### config.mk
export PLATFORM = ihp-sg13g2
export DESIGN_NAME = phase_sequencer
export DESIGN_NICKNAME = d
export VERILOG_FILES = /design/src/rtl/phase_sequencer.sv
export SDC_FILE = /design/constraint.sdc
export NUM_CORES = 1
export LEC_CHECK = 0
export ABC_CLOCK_PERIOD_IN_PS = 1200
export BUFFER_PORTS_ARGS = -buffer_cell sg13g2_buf_4
export CAP_MARGIN = 10
export CELL_PAD_IN_SITES_DETAIL_PLACEMENT = 0
export CELL_PAD_IN_SITES_GLOBAL_PLACEMENT = 1
export CORE_ASPECT_RATIO = 0.6
export CORE_MARGIN = 35
export CORE_UTILIZATION = 40
export CTS_CLUSTER_DIAMETER = 80
export DETAILED_ROUTE_END_ITERATION = 6
export HOLD_SLACK_MARGIN = 0.02
export PLACE_DENSITY = 0.78
export SLEW_MARGIN = 30
export SYNTH_ARGS = -nofsm -noshare
export SYNTH_HDL_FRONTEND = slang
export SYNTH_SLANG_ARGS = --single-unit
### constraint.sdc
create_clock -name CLK -period 1.2 [get_ports CLK]
set_input_delay 0.06 -clock CLK [delete_from_list [all_inputs] [get_ports CLK]]
set_output_delay 0.06 -clock CLK [all_outputs]
set_load 0.01 [all_outputs]
### src/rtl/phase_sequencer.sv
// phase_sequencer: single-clock controller for the multicycle core. It issues one-cycle
// phase enables, stalls on exBusy/memWait, and provides run/step control and perf counters.
module phase_sequencer #(
  parameter int unsigned MA_TIMEOUT = 1023,
  parameter int unsigned CNT_W      = 32
) (
  input  logic             CLK,
  input  logic             RST,
  input  logic             run_i,
  input  logic             step_i,
  input  logic             rwmem,
  input  logic             memWait,
  input  logic             exBusy,
  output logic             en_ft,
  output logic             en_dc,
  output logic             en_ex,
  output logic             en_ma,
  output logic             en_wb,
  output logic [2:0]       phase,
  output logic             halted,
  output logic             mem_timeout,
  output logic [CNT_W-1:0] retired,
  output logic [CNT_W-1:0] cycles
);

  typedef enum logic [2:0] {
    IDLE = 3'd0,
    FT   = 3'd1,
    DC   = 3'd2,
    EX   = 3'd3,
    EXW  = 3'd4,
    MA   = 3'd5,
    MAW  = 3'd6,
    WB   = 3'd7
  } state_t;

  // A zero MA_TIMEOUT disables the fault; the counter then only needs to exist.
  localparam bit                TIMEOUT_EN = (MA_TIMEOUT != 0);
  localparam int unsigned       WAIT_W     = TIMEOUT_EN ? $clog2(MA_TIMEOUT + 1) : 1;
  localparam logic [WAIT_W-1:0] WAIT_LAST  = WAIT_W'(TIMEOUT_EN ? MA_TIMEOUT - 1 : 0);

  state_t            state_q, state_d;
  logic              step_pend_q, step_pend_d;
  logic [WAIT_W-1:0] wait_cnt_q;
  logic              timeout_hit;

  // NOTE: every variable assigned in always_comb gets a default first, so no path leaves it unassigned and no latch is inferred.
  always_comb begin
    state_d     = state_q;
    step_pend_d = step_pend_q;
    timeout_hit = 1'b0;
    case (state_q)
      IDLE: begin
        if (!mem_timeout) begin
          if (run_i) begin
            state_d = FT;
          end else if (step_i) begin
            state_d     = FT;
            step_pend_d = 1'b1;
          end
        end
      end
      FT:  state_d = DC;
      DC:  state_d = EX;
      EX:  state_d = EXW;
      EXW: begin
        if (!exBusy) state_d = rwmem ? MA : WB;
      end
      MA:  state_d = MAW;
      MAW: begin
        if (!memWait) begin
          state_d = WB;
        end else if (TIMEOUT_EN && (wait_cnt_q == WAIT_LAST)) begin
          // This cycle is the MA_TIMEOUT-th stalled one: abandon the instruction without WB.
          state_d     = IDLE;
          timeout_hit = 1'b1;
        end
      end
      WB: begin
        step_pend_d = 1'b0;
        state_d     = (step_pend_q || !run_i) ? IDLE : FT;
      end
      default: state_d = IDLE;
    endcase
  end

  // NOTE: sequential state uses non-blocking assignments so every register samples pre-edge values.
  always_ff @(posedge CLK) begin
    if (RST) begin
      state_q     <= IDLE;
      step_pend_q <= 1'b0;
      wait_cnt_q  <= '0;
      mem_timeout <= 1'b0;
      retired     <= '0;
      cycles      <= '0;
    end else begin
      state_q     <= state_d;
      step_pend_q <= step_pend_d;
      if (state_q == MA) begin
        wait_cnt_q <= '0;
      end else if ((state_q == MAW) && memWait) begin
        wait_cnt_q <= wait_cnt_q + 1'b1;
      end
      if (timeout_hit)       mem_timeout <= 1'b1;
      if (state_q == WB)     retired     <= retired + 1'b1;
      if (state_q != IDLE)   cycles      <= cycles + 1'b1;
    end
  end

  // Moore outputs: decoded only from the state register.
  assign en_ft  = (state_q == FT);
  assign en_dc  = (state_q == DC);
  assign en_ex  = (state_q == EX);
  assign en_ma  = (state_q == MA);
  assign en_wb  = (state_q == WB);
  assign phase  = state_q;
  assign halted = (state_q == IDLE);

endmodule
### ihp-sg13g2_excerpts/config.mk
# Excerpt of ihp-sg13g2/config.mk
# The design's config.mk overrides what is set with ?=.
export DONT_USE_CELLS += \
sg13g2_lgcp_1 \
sg13g2_sighold \
sg13g2_slgcp_1 \
sg13g2_dfrbp_2
export MIN_ROUTING_LAYER    ?= Metal2
export MAX_ROUTING_LAYER    ?= Metal5
### ihp-sg13g2_excerpts/tech.lef
# Excerpt of ihp-sg13g2/lef/sg13g2_tech.lef
LAYER Metal2
  TYPE ROUTING ;
  DIRECTION VERTICAL ;
  PITCH 0.48 ;
  WIDTH 0.20 ;
END Metal2
LAYER Metal3
  TYPE ROUTING ;
  DIRECTION HORIZONTAL ;
  PITCH 0.42 ;
  WIDTH 0.20 ;
END Metal3
LAYER Metal4
  TYPE ROUTING ;
  DIRECTION VERTICAL ;
  PITCH 0.48 ;
  WIDTH 0.20 ;
END Metal4
LAYER Metal5
  TYPE ROUTING ;
  DIRECTION HORIZONTAL ;
  PITCH 0.42 ;
  WIDTH 0.20 ;
END Metal5
# Excerpt of ihp-sg13g2/lef/sg13g2_stdcell.lef
SITE CoreSite
  CLASS CORE ;
  SIZE 0.48 BY 3.78 ;
END CoreSite
### ihp-sg13g2_excerpts/setRC.tcl
# Excerpt of ihp-sg13g2/setRC.tcl
# kohm/um and pF/um, for estimates until the routed wires are extracted.
set_layer_rc -layer Metal2 -resistance 2.53519E-03 -capacitance 1.69121E-04
set_layer_rc -layer Metal3 -resistance 1.54329E-03 -capacitance 1.82832E-04
set_layer_rc -layer Metal4 -resistance 6.31424E-04 -capacitance 1.66454E-04
set_layer_rc -layer Metal5 -resistance 6.84051E-04 -capacitance 8.57431E-05
set_wire_rc -signal -resistance 2.07259E-03 -capacitance 1.73072E-04
set_wire_rc -clock -resistance 2.48603E-03 -capacitance 1.44812E-04
### ihp-sg13g2_excerpts/cells.lib
/* Excerpt of the cell library that the flow read, with its values unchanged. Cells: for some kinds
   of gate, the type with the most instances after synthesis of the first run. It also covers part
   of the worst setup path after synthesis of the first run. Some of that path's arcs have their
   delay table, in full. The other tables are samples, cut to their first index points. Everything
   else is left out. */
/* ihp-sg13g2/lib/sg13g2_stdcell_typ_1p20V_25C.lib */
library (sg13g2_stdcell_typ_1p20V_25C) {
  delay_model : table_lookup;
  capacitive_load_unit (1,pf);
  leakage_power_unit : "1pW";
  time_unit : "1ns";
  voltage_unit : "1V";
  input_threshold_pct_fall : 50;
  input_threshold_pct_rise : 50;
  nom_temperature : 25;
  nom_voltage : 1.2;
  output_threshold_pct_fall : 50;
  output_threshold_pct_rise : 50;
  slew_lower_threshold_pct_fall : 20;
  slew_lower_threshold_pct_rise : 20;
  slew_upper_threshold_pct_fall : 80;
  slew_upper_threshold_pct_rise : 80;
  operating_conditions (sg13g2_stdcell_typ_1p20V_25C) {
    process : 1;
    temperature : 25;
    voltage : 1.2;
  }
  power_lut_template (POWER_7x7ds1) {
    variable_1 : input_transition_time;
    variable_2 : total_output_net_capacitance;
  }
  lu_table_template (TIMING_DELAY_7x7ds1) {
    variable_1 : input_net_transition;
    variable_2 : total_output_net_capacitance;
  }
  power_lut_template (passive_POWER_7x1ds1) {
    variable_1 : input_transition_time;
  }
  cell (sg13g2_and4_1) {
    area : 14.5152;
    pin (X) {
      direction : "output";
      function : "(A*B*C*D)";
      max_capacitance : 0.3;
      timing () {
        related_pin : "C";
        timing_sense : positive_unate;
        timing_type : combinational;
        cell_rise (TIMING_DELAY_7x7ds1) {
          index_1 ("0.0186, 0.0966, 0.174, 0.3294, 0.6408, 1.263, 2.5074");
          index_2 ("0.001, 0.0234, 0.039, 0.0648, 0.108, 0.18, 0.3");
          values ( \
            "0.135677, 0.218892, 0.264012, 0.336482, 0.456441, 0.65585, 0.988265", \
            "0.163985, 0.247489, 0.292928, 0.36531, 0.48539, 0.684994, 1.01794", \
            "0.185561, 0.270213, 0.315775, 0.388469, 0.508559, 0.708161, 1.04128", \
            "0.219531, 0.307341, 0.353256, 0.42628, 0.546785, 0.74646, 1.07889", \
            "0.270197, 0.363509, 0.410133, 0.483019, 0.603446, 0.803371, 1.13614", \
            "0.337828, 0.445484, 0.495133, 0.56716, 0.688023, 0.887675, 1.21953", \
            "0.431613, 0.562597, 0.6174, 0.694354, 0.817206, 1.01706, 1.35046" \
          );
        }
      }
    }
    pin (A) {
      direction : "input";
      capacitance : 0.00236977;
      rise_capacitance : 0.0023564;
      fall_capacitance : 0.00238314;
    }
    pin (B) {
      direction : "input";
      capacitance : 0.00249579;
      rise_capacitance : 0.00253026;
      fall_capacitance : 0.00246131;
    }
    pin (C) {
      direction : "input";
      capacitance : 0.00249119;
      rise_capacitance : 0.00253497;
      fall_capacitance : 0.00244741;
    }
    pin (D) {
      direction : "input";
      capacitance : 0.00249915;
      rise_capacitance : 0.00255237;
      fall_capacitance : 0.00244592;
    }
  }
  cell (sg13g2_dfrbpq_1) {
    area : 48.9888;
    cell_leakage_power : 510.516;
    pin (Q) {
      direction : "output";
      function : "IQ";
      max_capacitance : 0.3;
      timing () {
        related_pin : "CLK";
        timing_sense : non_unate;
        timing_type : rising_edge;
        cell_rise (TIMING_DELAY_7x7ds1) {
          index_1 ("0.0186, 0.0966, 0.174, 0.3294, 0.6408, 1.263, 2.5074");
          index_2 ("0.001, 0.0234, 0.039, 0.0648, 0.108, 0.18, 0.3");
          values ( \
            "0.156312, 0.221556, 0.264872, 0.336742, 0.456284, 0.655461, 0.98727", \
            "0.193883, 0.259702, 0.303134, 0.374646, 0.494267, 0.693571, 1.02603", \
            "0.219552, 0.28525, 0.328671, 0.400172, 0.519756, 0.718981, 1.05283", \
            "0.258003, 0.323679, 0.367198, 0.438686, 0.558207, 0.75734, 1.0894", \
            "0.313349, 0.378983, 0.422406, 0.494019, 0.613563, 0.812697, 1.14462", \
            "0.389671, 0.455303, 0.498808, 0.570266, 0.689911, 0.889149, 1.22102", \
            "0.492522, 0.55849, 0.601935, 0.673454, 0.793027, 0.992345, 1.32417" \
          );
        }
      }
    }
    pin (CLK) {
      direction : "input";
      capacitance : 0.00276968;
      rise_capacitance : 0.00296935;
      fall_capacitance : 0.00253673;
      internal_power () {
        rise_power (passive_POWER_7x1ds1) {
          index_1 ("0.0186, 0.0966");
          values ( \
            "0.0110468, 0.0106605" \
          );
        }
      }
    }
    pin (D) {
      direction : "input";
      capacitance : 0.00141962;
      rise_capacitance : 0.00140953;
      fall_capacitance : 0.00142972;
    }
    pin (RESET_B) {
      direction : "input";
      capacitance : 0.00508666;
      rise_capacitance : 0.00509659;
      fall_capacitance : 0.00507838;
    }
    ff (IQ,IQN) {
      clear : "RESET_B'";
      clocked_on : "CLK";
      next_state : "D";
    }
  }
  cell (sg13g2_nor2_1) {
    area : 7.2576;
    cell_leakage_power : 82.9235;
    pin (Y) {
      direction : "output";
      function : "!(A+B)";
      max_capacitance : 0.3;
    }
    pin (A) {
      direction : "input";
      capacitance : 0.00304068;
      rise_capacitance : 0.00301218;
      fall_capacitance : 0.00306918;
    }
    pin (B) {
      direction : "input";
      capacitance : 0.00291906;
      rise_capacitance : 0.00299277;
      fall_capacitance : 0.00284534;
    }
  }
  cell (sg13g2_nor3_1) {
    area : 9.072;
    pin (Y) {
      direction : "output";
      function : "!(A+B+C)";
      max_capacitance : 0.3;
      timing () {
        related_pin : "B";
        timing_sense : negative_unate;
        timing_type : combinational;
        cell_rise (TIMING_DELAY_7x7ds1) {
          index_1 ("0.0186, 0.0966, 0.174, 0.3294, 0.6408, 1.263, 2.5074");
          index_2 ("0.001, 0.0234, 0.039, 0.0648, 0.108, 0.18, 0.3");
          values ( \
            "0.0713288, 0.270165, 0.406929, 0.632144, 1.00944, 1.63824, 2.68612", \
            "0.0964829, 0.298894, 0.436026, 0.66196, 1.03993, 1.66866, 2.71678", \
            "0.112423, 0.325133, 0.462346, 0.688677, 1.06671, 1.69619, 2.74478", \
            "0.133441, 0.375226, 0.51581, 0.743072, 1.12124, 1.75103, 2.80035", \
            "0.161297, 0.45986, 0.614888, 0.851935, 1.23404, 1.86441, 2.91316", \
            "0.203621, 0.587076, 0.772111, 1.03961, 1.44614, 2.08793, 3.13766", \
            "0.268895, 0.768212, 1.00489, 1.33168, 1.80298, 2.50073, 3.58586" \
          );
        }
      }
    }
    pin (A) {
      direction : "input";
      capacitance : 0.00301098;
      rise_capacitance : 0.00297013;
      fall_capacitance : 0.00305182;
    }
    pin (B) {
      direction : "input";
      capacitance : 0.00302226;
      rise_capacitance : 0.00301265;
      fall_capacitance : 0.00303188;
    }
    pin (C) {
      direction : "input";
      capacitance : 0.00289876;
      rise_capacitance : 0.00297618;
      fall_capacitance : 0.00282134;
    }
  }
  cell (sg13g2_xor2_1) {
    area : 14.5152;
    cell_leakage_power : 184.817;
    pin (X) {
      direction : "output";
      function : "(A^B)";
      max_capacitance : 0.3;
      internal_power () {
        related_pin : "B";
        rise_power (POWER_7x7ds1) {
          index_1 ("0.0186, 0.0966");
          index_2 ("0.001, 0.0234");
          values ( \
            "0.00742155, 0.00698425", \
            "0.00669373, 0.00663575" \
          );
        }
      }
    }
    pin (A) {
      direction : "input";
      capacitance : 0.00574527;
      rise_capacitance : 0.00581365;
      fall_capacitance : 0.00567688;
    }
    pin (B) {
      direction : "input";
      capacitance : 0.00513561;
      rise_capacitance : 0.00521677;
      fall_capacitance : 0.00505445;
    }
  }
}
The excerpt's cells in the synthesized netlist of the first run --
Cells by type:
- dfrbpq_1 | count 79, total area 3870.1 µm²
- nor2_1 | count 76, total area 551.6 µm²
- xor2_1 | count 48, total area 696.7 µm²
- nor3_1 | count 13, total area 117.9 µm²
- and4_1 | count 4, total area 58.1 µm²
- other types (24) | count 195, total area 1957.7 µm²
- total | count 415, total area 7252.2 µm²

Slew, load and delay along the worst setup path after synthesis of the first run --
No wires, ideal clock.
Launch: path kind register to register, launch clock arrival 0.0000 ns
Arcs:
- dfrbpq_1 | timing arc CLK -> Q, edge in and out rise -> rise, slew at the input 0.0000 ns, fanout 5, load capacitance 0.0242 pF, arc delay 0.2146 ns, output arrival 0.2146 ns
- and3_1 | timing arc A -> X, edge in and out rise -> rise, slew at the input 0.1062 ns, fanout 1, load capacitance 0.0027 pF, arc delay 0.1302 ns, output arrival 0.3448 ns
- buf_2 | timing arc A -> X, edge in and out rise -> rise, slew at the input 0.0328 ns, fanout 6, load capacitance 0.0181 pF, arc delay 0.0892 ns, output arrival 0.4340 ns
- and4_1 | timing arc C -> X, edge in and out rise -> rise, slew at the input 0.0487 ns, fanout 1, load capacitance 0.0027 pF, arc delay 0.1528 ns, output arrival 0.5867 ns
- buf_2 | timing arc A -> X, edge in and out rise -> rise, slew at the input 0.0383 ns, fanout 6, load capacitance 0.0187 pF, arc delay 0.0927 ns, output arrival 0.6794 ns
- nand4_1 | timing arc B -> Y, edge in and out rise -> fall, slew at the input 0.0500 ns, fanout 4, load capacitance 0.0136 pF, arc delay 0.1828 ns, output arrival 0.8622 ns
- nor3_1 | timing arc B -> Y, edge in and out fall -> rise, slew at the input 0.2010 ns, fanout 1, load capacitance 0.0051 pF, arc delay 0.1559 ns, output arrival 1.0181 ns
- mux2_1 | timing arc S -> X, edge in and out rise -> fall, slew at the input 0.1222 ns, fanout 1, load capacitance 0.0014 pF, arc delay 0.1803 ns, output arrival 1.1984 ns
End of the path: data arrival time 1.1984 ns, data required time 1.0783 ns, slack -0.1202 ns

==> run_results.csv, run 1 <==
group,metric,value,unit
outcome,status,"finished, violations left",
outcome,violations,"max-fanout violations, negative setup slack",
die,well_tap_count,0,
timing,drv_fanout,1,
clock_tree,clock-sinks,79,
logic_synthesis,ys_types,29,
clock_tree,cts_tree,"done",
drt,wl_metal2,8630,um
logic_synthesis,synth.area.top_cells,"dfrbpq_1 53%, xor2_1 9.6%, nor2_1 7.6%",
logic_synthesis,syn_inst,415,
placement,hpwl,13100,um
grt,grtUsageTotal,0.0511,
placement,port_buffers,80,
grt,overflow,0,
timing,slew_headroom,0.910,
logic_synthesis,synth_area,7250,um^2
drt,drt_iter0_markers,116,
drt,routed-via-count,3568,
drt,dr.pass1.iters,4,
die,die_height,174,um
logic_synthesis,ys_seq_area_frac,0.534,
placement,place_area,9520,um^2
die,num_rows,26,
logic_synthesis,synthTopCellsByCount,"79 x dfrbpq_1, 76 x nor2_1, 48 x xor2_1",
logic_synthesis,synth-seq-cells,79,
drt,wl_per_cell,23.2,um
logic_synthesis,synth.most_common_cell,"dfrbpq_1",
power,cellPowerDensity,646,nW/um^2
logic_synthesis,synth_top_area_frac,0.534,
grt,grt_pass1_wl,24800,um
die,fp.dieW,244,um
setup_path,cp-start-kind,"flop",
drt,drc_errors,0,
timing,timing.fmax,0.800,GHz
setup_path,critPathKind,"reg -> reg",
timing,finalHoldViolations,0,
die,io_pins,81,
setup_path,reg2regPathDepth,8,
cells_and_area,fin_cells,710,
drt,ant_nets,0,
drt,metal3_wirelength,7710,um
placement,dp_slack,-0.0519,ns
placement,place_inst,648,
timing,fin_crit_sh,1.04,
timing,fin_ws,-0.0493,ns
clock_tree,cts-root-buf,"buf_8",
drt,highest_layer,"Metal4",
timing,rsz0062_at_grt,"true",
grt,grt_pass1_vias,3791,
drt,via_per_inst,5.03,
drt,routed_wl,16500,um
hold_path,hold_class,"in -> reg",
setup_path,critPathMaxFanout,4,
cells_and_area,drive_gt1_frac,0.213,
hold_path,hold_path_depth,4,
cells_and_area,antennaDiodeCount,0,
die,core_area,17100,um^2
clock_tree,cts.htree.levels,4,
logic_synthesis,yosysTopAreaCell,"dfrbpq_1",
placement,place.gp.congestion,0.511,
power,power,7010,uW
cells_and_area,finalNetCount,704,
cells_and_area,design_area,10900,um^2
grt,antenna_found_initial,0,
timing,finalMaxSlewViolations,0,
timing,tightest_slew,0.225,ns
logic_synthesis,syn_avg_cell_area,17.5,um^2
power,ir_drop,10.9,mV
timing,fin_crit,1.25,ns
timing,setup_viol,5,
setup_path,end_kind,"flop",
clock_tree,numCtsBuffers,17,
clock_tree,cts.clk_slew.worst_paths,0.03,ns
clock_tree,clock_path_buffers,2,
power,leakagePower,0.466,uW
drt,wl_metal4,162,um
die,dieArea,42500,um^2
logic_synthesis,yosysWarnings,1,
grt,grt_max_degree,17,
setup_path,worstPathRequired,1.37,ns
clock_tree,insertion_delay,0.30,ns
logic_synthesis,ys.flop_type,"dfrbpq_1",
run,cap_violations,0,
die,initial_core_util,0.425,
setup_path,arrival,1.42,ns
timing,setup-tns-final,-0.192,ns
cells_and_area,area_delta_synth_final,49.8,%
timing,skew,0.00548,ns
layer usage:
| layer | global-route usage | up-vias |
|---|---|---|
| Metal5 | 0 | - |
| Metal4 | 0 | 0 |
| Metal3 | 0.0910 | 28 |
| Metal2 | 0.115 | 1569 |
| Metal1 | - | 1971 |
layout make-up:
type / instances / area, um^2
Tie cell: 79 / 573
Clock buffer: 31 / 851
Sequential cell: 79 / 3890
Clock inverter: 1 / 5.44
Inverter: 13 / 72.6
Multi-Input combinational cell: 303 / 3190
Fill cell: 872 / 6220
Timing Repair Buffer: 204 / 2280
per-stage QoR:
step | hold slack (ns) | utilization
floorplan | 0.219 | -
global placement | 0.243 | 0.557
detailed placement | 0.248 | 0.558
CTS | 0.0580 | 0.617
global route | 0.108 | 0.636
finish | 0.0773 | 0.636
cell usage in the layout (no fill, tap or decap), types with 8 or more instances in the layout:
cell type  Yosys  final
nor2_1        76     74
nand2_1       27     24
o21ai_1        9      9
nand4_1       32     32
dfrbpq_1      79     69
dfrbpq_2       0     10
nor3_1        13     10
buf_1         12    111
and2_1         9      9
nand3_1       24     24
inv_1         13     13
buf_4          1     82
xor2_1        48     48
buf_8          4     10
xnor2_1       17     17
buf_2          2     12
tiehi          1     79
nor2b_1        8      8
buf_16         0     16
worst paths after layout:
kind                              endpoint  slack, ns                startpoint
hold reg to reg   step_pend_q$_SDFFE_PP0P_       0.29  step_pend_q$_SDFFE_PP0P_
hold / removal       phase[1]$_SDFFE_PP0P_       0.08                    exBusy
setup / recovery   cycles[18]$_SDFFE_PP0P_      -0.05    cycles[7]$_SDFFE_PP0P_
setup reg to reg   cycles[18]$_SDFFE_PP0P_      -0.05    cycles[7]$_SDFFE_PP0P_
worst max-delay path: stages (launching register included):
cell and delay [ns]:
dfrbpq_1 0.18, nand4_1 0.19, nor4_2 0.19, buf_8 0.13, buf_1 0.08, buf_8 0.08
nand4_1 0.10, xor2_1 0.12, nor2_1 0.06
power by group:
part	switching, uW	total, uW	internal (uW)
clock	916	3040	2130
sequential	17.9	3640	3620
combinational	192	336	145
total	1130	7010	5890
what timing repair did:
item,CTS,global route
endpoints found under the setup margin,27,51
pin swaps,8,20
gates resized for setup,9,31
hold buffers,4,0
setup buffers,8,18
hold endpoints to repair,3,0
flip-flops by register name, summed over array words and instances, names as in the netlist:
signal,cells
cycles,32
mem_timeout,1
phase,3
retired,32
step_pend_q,1
wait_cnt_q,10
cell families after synthesis:
| logic type | count (synthesis) | synth area share |
|---|---|---|
| XOR/XNOR | 65 | 0.130 |
| buffers and inverters | 32 | 0.0393 |
| AO/OA/AOI/OAI | 19 | 0.0238 |
| other | 1 | 0.00100 |
| flip-flops | 79 | 0.534 |
| AND/OR/NAND/NOR | 218 | 0.270 |
| multiplexers | 1 | 0.00250 |
No activity file was read; power rests on OpenSTA's default activity.
==> run 2, diff against run 1 <==
Settings changed: GPL_TIMING_DRIVEN set to 0, PLACE_DENSITY 0.78 to unset, PLACE_DENSITY_LB_ADDON set to 0.1.
==> run 2 against run 1 <==
  * The run still ends with max-fanout violations, negative setup slack unresolved
  * Hold slack lost 0.044 ns
  * Die area is the same
  * Sequential power hardly changed
  * Setup slack worse by 0.099 ns
  * Non-clock buffer count decreased by 5
  * Largest power group unchanged
  * Highest routed layer unchanged
==> run_results.csv, run 2 (synthesis gave the netlist of run 1 again) <==
group,metric,value,unit
setup_path,worstPathRequired,1.37,ns
drt,ant_nets,0,
clock_tree,numCtsBuffers,17,
clock_tree,cts-root-buf,"buf_8",
die,io_pins,81,
clock_tree,clock_path_buffers,2,
clock_tree,clock-sinks,79,
timing,finalMaxSlewViolations,0,
die,fp.dieW,244,um
setup_path,cp-start-kind,"flop",
power,cellPowerDensity,630,nW/um^2
setup_path,timing.rr.start,"cycles[10]$_SDFFE_PP0P_",
placement,port_buffers,79,
timing,skew,0.00693,ns
die,die_height,174,um
clock_tree,insertion_delay,0.30,ns
placement,place.gp.congestion,0.505,
setup_path,reg2regPathDepth,8,
cells_and_area,register_area,3920,um^2
cells_and_area,reg_top3,"cycles: 32 flops, retired: 32 flops, wait_cnt_q: 10 flops",
setup_path,r2r-end,"cycles[29]$_SDFFE_PP0P_",
die,dieArea,42500,um^2
cells_and_area,drive_gt1_frac,0.279,
die,well_tap_count,0,
timing,rsz0062_at_grt,"true",
grt,grt_pass1_wl,25900,um
timing,setup_viol,32,
setup_path,critical_path.endpoint,"cycles[29]$_SDFFE_PP0P_",
grt,antenna_found_initial,0,
placement,place_inst,589,
clock_tree,cts.clk_slew.worst_paths,0.03,ns
grt,overflow,0,
grt,grtUsageTotal,0.0547,
setup_path,end_kind,"flop",
power,ir_drop,12.2,mV
timing,fin_ws,-0.148,ns
setup_path,arrival,1.52,ns
cells_and_area,finalNetCount,699,
cells_and_area,final_cell_mix,"85 x buf_1, 83 x buf_4, 79 x tiehi",
timing,timing.fmax,0.742,GHz
drt,via_per_inst,5.15,
cells_and_area,fill_cells,846,
timing,slew_headroom,0.902,
die,num_rows,26,
clock_tree,cts.htree.levels,4,
hold_path,hold_class,"in -> reg",
outcome,violations,"max-fanout violations, negative setup slack",
setup_path,critPathKind,"reg -> reg",
timing,fin_crit,1.35,ns
timing,finalHoldViolations,0,
cells_and_area,fin_cells,703,
drt,drt_iter0_markers,115,
drt,drc_errors,0,
drt,wl_per_cell,25.4,um
drt,dr.pass1.iters,4,
die,initial_core_util,0.425,
cells_and_area,multi_input_area,3240,um^2
placement,hpwl,12900,um
die,core_area,17100,um^2
cells_and_area,antennaDiodeCount,0,
cells_and_area,final_common_cell,"buf_1",
timing,fin_crit_sh,1.12,
timing,drv_fanout,1,
setup_path,r2r_slack,-0.15,ns
timing,tightest_slew,0.245,ns
grt,grt_max_degree,17,
setup_path,critPathMaxFanout,3,
outcome,status,"finished, violations left",
clock_tree,cts_tree,"done",
drt,routed-via-count,3619,
setup_path,crit_start,"cycles[10]$_SDFFE_PP0P_",
drt,routed_wl,17900,um
grt,grt_pass1_vias,3651,
cells_and_area,area_delta_synth_final,55.3,%
placement,dp_slack,-0.669,ns
run,cap_violations,0,
power,leakagePower,0.453,uW
[run 2: cell count changes in the layout (fill, tap and decap cells not counted), moves of 2 or more]
cell,change
dfrbpq_2,+15
buf_16,+5
dfrbpq_1,-15
buf_2,+2
nor2_2,+2
nor2_1,-2
nand2_1,-7
buf_8,+11
nand2_2,+7
buf_1,-26
[run 2: stage by stage]
stage	util	power, uW	TNS (ns)	hold slack, ns	instance area (um^2)
after floorplan	-	3850	-0.188	0.219	7840
after global placement	0.526	3980	-10.13	0.283	8990
after detailed placement	0.534	4000	-24.17	0.283	9110
after CTS	0.627	7100	-2.74	0.0212	10700
after global routing	0.660	7290	-6.44	0.0243	11300
final	0.660	7100	-1.89	0.0331	11300
[run 2: worst min-delay path by stage]
stage / startpoint / to / slack (ns) / cells after the start
2_1_floorplan: run_i / step_pend_q$_SDFFE_PP0P_ / 0.22 / 3
5_1_grt: step_i / step_pend_q$_SDFFE_PP0P_ / 0.02 / 5
6_report: step_i / step_pend_q$_SDFFE_PP0P_ / 0.03 / 5
3_3_place_gp: step_pend_q$_SDFFE_PP0P_ / step_pend_q$_SDFFE_PP0P_ / 0.28 / 2
3_5_place_dp: step_pend_q$_SDFFE_PP0P_ / step_pend_q$_SDFFE_PP0P_ / 0.28 / 2
4_1_cts: step_i / step_pend_q$_SDFFE_PP0P_ / 0.02 / 5
[run 2: metal layers]
layer,global-route usage,vias up,wire [um]
Metal1,-,1949,-
Metal2,0.130,1626,9750
Metal3,0.0917,44,7850
Metal4,0.00110,0,288
Metal5,0,-,0
[run 2: layout make-up]
type / count / share of cell area
flip-flops and latches: 79 / 0.348
multi-input cells: 303 / 0.287
repair buffers: 183 / 0.215
clock buffers: 29 / 0.0742
tie cells: 79 / 0.0509
plain buffers: 16 / 0.0177
inverters: 13 / 0.00644
clock inverters: 1 / 0.000483
[run 2: power by group]
| group | switching (uW) | internal (uW) | total [uW] |
|---|---|---|---|
| sequential | 24.2 | 3620 | 3650 |
| combinational | 217 | 215 | 432 |
| clock | 912 | 2110 | 3020 |
[run 2: repair_timing]
action	in CTS	in global routing
endpoints found under the setup margin	76	65
hold buffers	4	0
pin swaps	25	41
setup buffers	48	41
resized for setup	62	52
hold endpoints to repair	2	0
[run 2: worst max-delay path, cell delays in order, from the launching register on]
cell and delay [ns]:
dfrbpq_2 0.19, nand4_1 0.18, nor4_2 0.14, buf_2 0.14, buf_8 0.09, nand4_1 0.14, buf_2 0.13, or3_1 0.14
a21oi_2 0.07
==> run 3, diff against run 2 <==
Settings changed: ABC_CLOCK_PERIOD_IN_PS 1200 to 1500, CORE_UTILIZATION 40 to 45.
Clock period 1.2 ns to 1.5 ns, I/O delays scaled along.
==> run 3 against run 2 <==
  * The run ends with max-fanout violations unresolved
  * Final cell count shrank 11%
  * Wire length is 11% lower
  * Critical endpoint is now retired[17]$_SDFFE_PP0P_
  * Hold slack improved by 0.019 ns
  * Sequential cell count unchanged
==> run_results.csv, run 3 (synthesis gave the netlist of run 1 again) <==
group,metric,value,unit
grt,overflow,0,
hold_path,hold_path_depth,4,
timing,setup_viol,0,
timing,skew,0.00371,ns
cells_and_area,final_common_cell,"buf_4",
setup_path,crit_buf_inv,5,
placement,hpwl,12700,um
timing,tightest_slew,0.295,ns
setup_path,reg2regPathDepth,10,
grt,antenna_found_initial,0,
die,dieArea,39400,um^2
power,ir_drop,14.0,mV
cells_and_area,drive_gt1_frac,0.206,
setup_path,end_kind,"flop",
cells_and_area,reg_top3,"cycles: 32 flops, retired: 32 flops, wait_cnt_q: 10 flops",
setup_path,timing.rr.start,"phase[0]$_SDFFE_PP0P_",
cells_and_area,finalNetCount,635,
setup_path,crit_chain,"buf_8 -> buf_4 -> nand3_1 -> nor3_2 -> buf_8 -> buf_8 -> buf_2 -> nand3_1 -> xor2_1 -> nor2_1",
drt,dr.pass1.iters,4,
clock_tree,clock-sinks,79,
placement,place_inst,589,
setup_path,worstPathRequired,1.66,ns
clock_tree,numCtsBuffers,17,
setup_path,cpLargestDelayFamily,"buffers and inverters",
power,cellPowerDensity,538,nW/um^2
cells_and_area,area_delta_synth_final,39.6,%
setup_path,critPathKind,"reg -> reg",
timing,fin_crit,1.39,ns
hold_path,hold_class,"in -> reg",
timing,whs,0.0523,ns
die,well_tap_count,0,
clock_tree,cts.htree.levels,4,
cells_and_area,antennaDiodeCount,0,
grt,grt_pass1_wl,23900,um
outcome,status,"finished, violations left",
clock_tree,cts-root-buf,"buf_8",
outcome,violations,"max-fanout violations",
clock_tree,clock_path_buffers,2,
timing,slew_headroom,0.882,
cells_and_area,fin_cells,627,
drt,routed_wl,16000,um
drt,wl_per_cell,25.5,um
setup_path,critPathMaxFanout,8,
setup_path,r2r-end,"retired[17]$_SDFFE_PP0P_",
drt,drc_errors,0,
die,fp.dieW,234,um
setup_path,r2r_slack,0.11,ns
placement,port_buffers,79,
setup_path,cpPeakStageDelay,0.19,ns
drt,routed-via-count,3333,
clock_tree,cts_tree,"done",
placement,place.gp.congestion,0.522,
die,core_area,15500,um^2
die,initial_core_util,0.469,
timing,fin_crit_sh,0.928,
drt,via_per_inst,5.32,
grt,grt_max_degree,17,
die,die_height,168,um
setup_path,path_common_cell,"buf_8",
power,leakagePower,0.401,uW
timing,finalHoldViolations,0,
setup_path,critPathSlowestCell,"dfrbpq_2",
clock_tree,insertion_delay,0.30,ns
cells_and_area,final_cell_mix,"86 x buf_4, 79 x tiehi, 76 x nor2_1, 76 x dfrbpq_1, 48 x xor2_1",
die,num_rows,25,
hold_path,holdPathEnd,"phase[2]$_SDFFE_PP0P_",
timing,finalMaxSlewViolations,0,
hold_path,hold_start,"memWait",
timing,drv_fanout,1,
grt,grt_pass1_vias,3479,
clock_tree,cts.clk_slew.worst_paths,0.03,ns
setup_path,arrival,1.55,ns
cells_and_area,fill_cells,787,
run,cap_violations,0,
drt,ant_nets,0,
setup_path,cp-start-kind,"flop",
grt,grtUsageTotal,0.0537,
timing,timing.fmax,0.719,GHz
drt,drt_iter0_markers,117,
die,io_pins,81,
## run 3: cell count changes in the layout (fill, tap and decap cells not counted), moves of 3 or more
| cell | before | now |
|---|---|---|
| nand2_1 | 17 | 27 |
| a21oi_2 | 3 | 0 |
| buf_1 | 85 | 35 |
| buf_2 | 14 | 8 |
| dlygate4sd3_1 | 4 | 1 |
| buf_8 | 21 | 6 |
| nor2_1 | 72 | 76 |
| nand2_2 | 10 | 0 |
| a21oi_1 | 7 | 10 |
| buf_4 | 83 | 86 |
| dfrbpq_2 | 25 | 3 |
| buf_16 | 21 | 16 |
| nor2_2 | 5 | 1 |
| dfrbpq_1 | 54 | 76 |
## run 3: per-layer routing
layer | wire (um) | part of all wire | vias up | track usage
Metal5 | 0 | 0 | - | 0
Metal4 | 178 | 0.011 | 0 | 0
Metal3 | 7430 | 0.46 | 40 | 0.0929
Metal2 | 8410 | 0.53 | 1483 | 0.125
Metal1 | - | - | 1810 | -
## run 3: stage by stage
stage | utilization | TNS, ns | power [uW] | area, um^2 | setup WS, ns
floorplan | - | 0 | 3070 | 7820 | 0.180
global placement | 0.580 | -0.0834 | 3180 | 8960 | -0.0238
detailed placement | 0.588 | -7.17 | 3190 | 9090 | -0.412
CTS | 0.648 | 0 | 5480 | 10000 | 0.0135
global route | 0.655 | -0.0131 | 5590 | 10100 | -0.0131
finish | 0.655 | 0 | 5450 | 10100 | 0.108
## run 3: layout make-up
type                       count  area, um^2  share of cell area
buffer                        19         216              0.0213
clock buffer                  17         749              0.0740
clock inverter                 1        5.44            0.000538
inverter                      13        70.8             0.00699
multi-input combinational    303        3140               0.310
sequential                    79        3880               0.383
tie                           79         573              0.0566
timing repair buffer         116        1490               0.147
## run 3: timing repair
| item | in CTS | in global routing |
|---|---|---|
| hold buffers | 1 | 0 |
| pin swaps | 8 | 9 |
| setup buffers | 10 | 9 |
| gates resized for setup | 12 | 10 |
| endpoints found under the hold margin | 1 | 0 |
| endpoints found under the setup margin | 44 | 32 |
## run 3: worst max path at each step
stage / startpoint / endpoint / slack (ns) / cells past startpoint
after floorplan: cycles[16]$_SDFFE_PP0P_ / cycles[31]$_SDFFE_PP0P_ / 0.18 / 7
after global placement: phase[2]$_SDFFE_PP0P_ / retired[29]$_SDFFE_PP0P_ / -0.02 / 7
after detailed placement: phase[2]$_SDFFE_PP0P_ / retired[25]$_SDFFE_PP0P_ / -0.41 / 9
final: phase[0]$_SDFFE_PP0P_ / retired[17]$_SDFFE_PP0P_ / 0.11 / 10
after global routing: phase[0]$_SDFFE_PP0P_ / retired[17]$_SDFFE_PP0P_ / -0.01 / 10
after CTS: cycles[11]$_SDFFE_PP0P_ / cycles[17]$_SDFFE_PP0P_ / 0.01 / 8
## run 3: power breakdown
group / internal, uW / switching, uW / total (uW)
registers: 2890 / 18.8 / 2910
clock network: 1600 / 668 / 2260
logic: 125 / 149 / 274
## run 3: tightest hold or removal path: stages
cell	delay (ns)
buf_4	0.06
a21oi_1	0.06
nor3_1	0.04
nor2_1	0.04
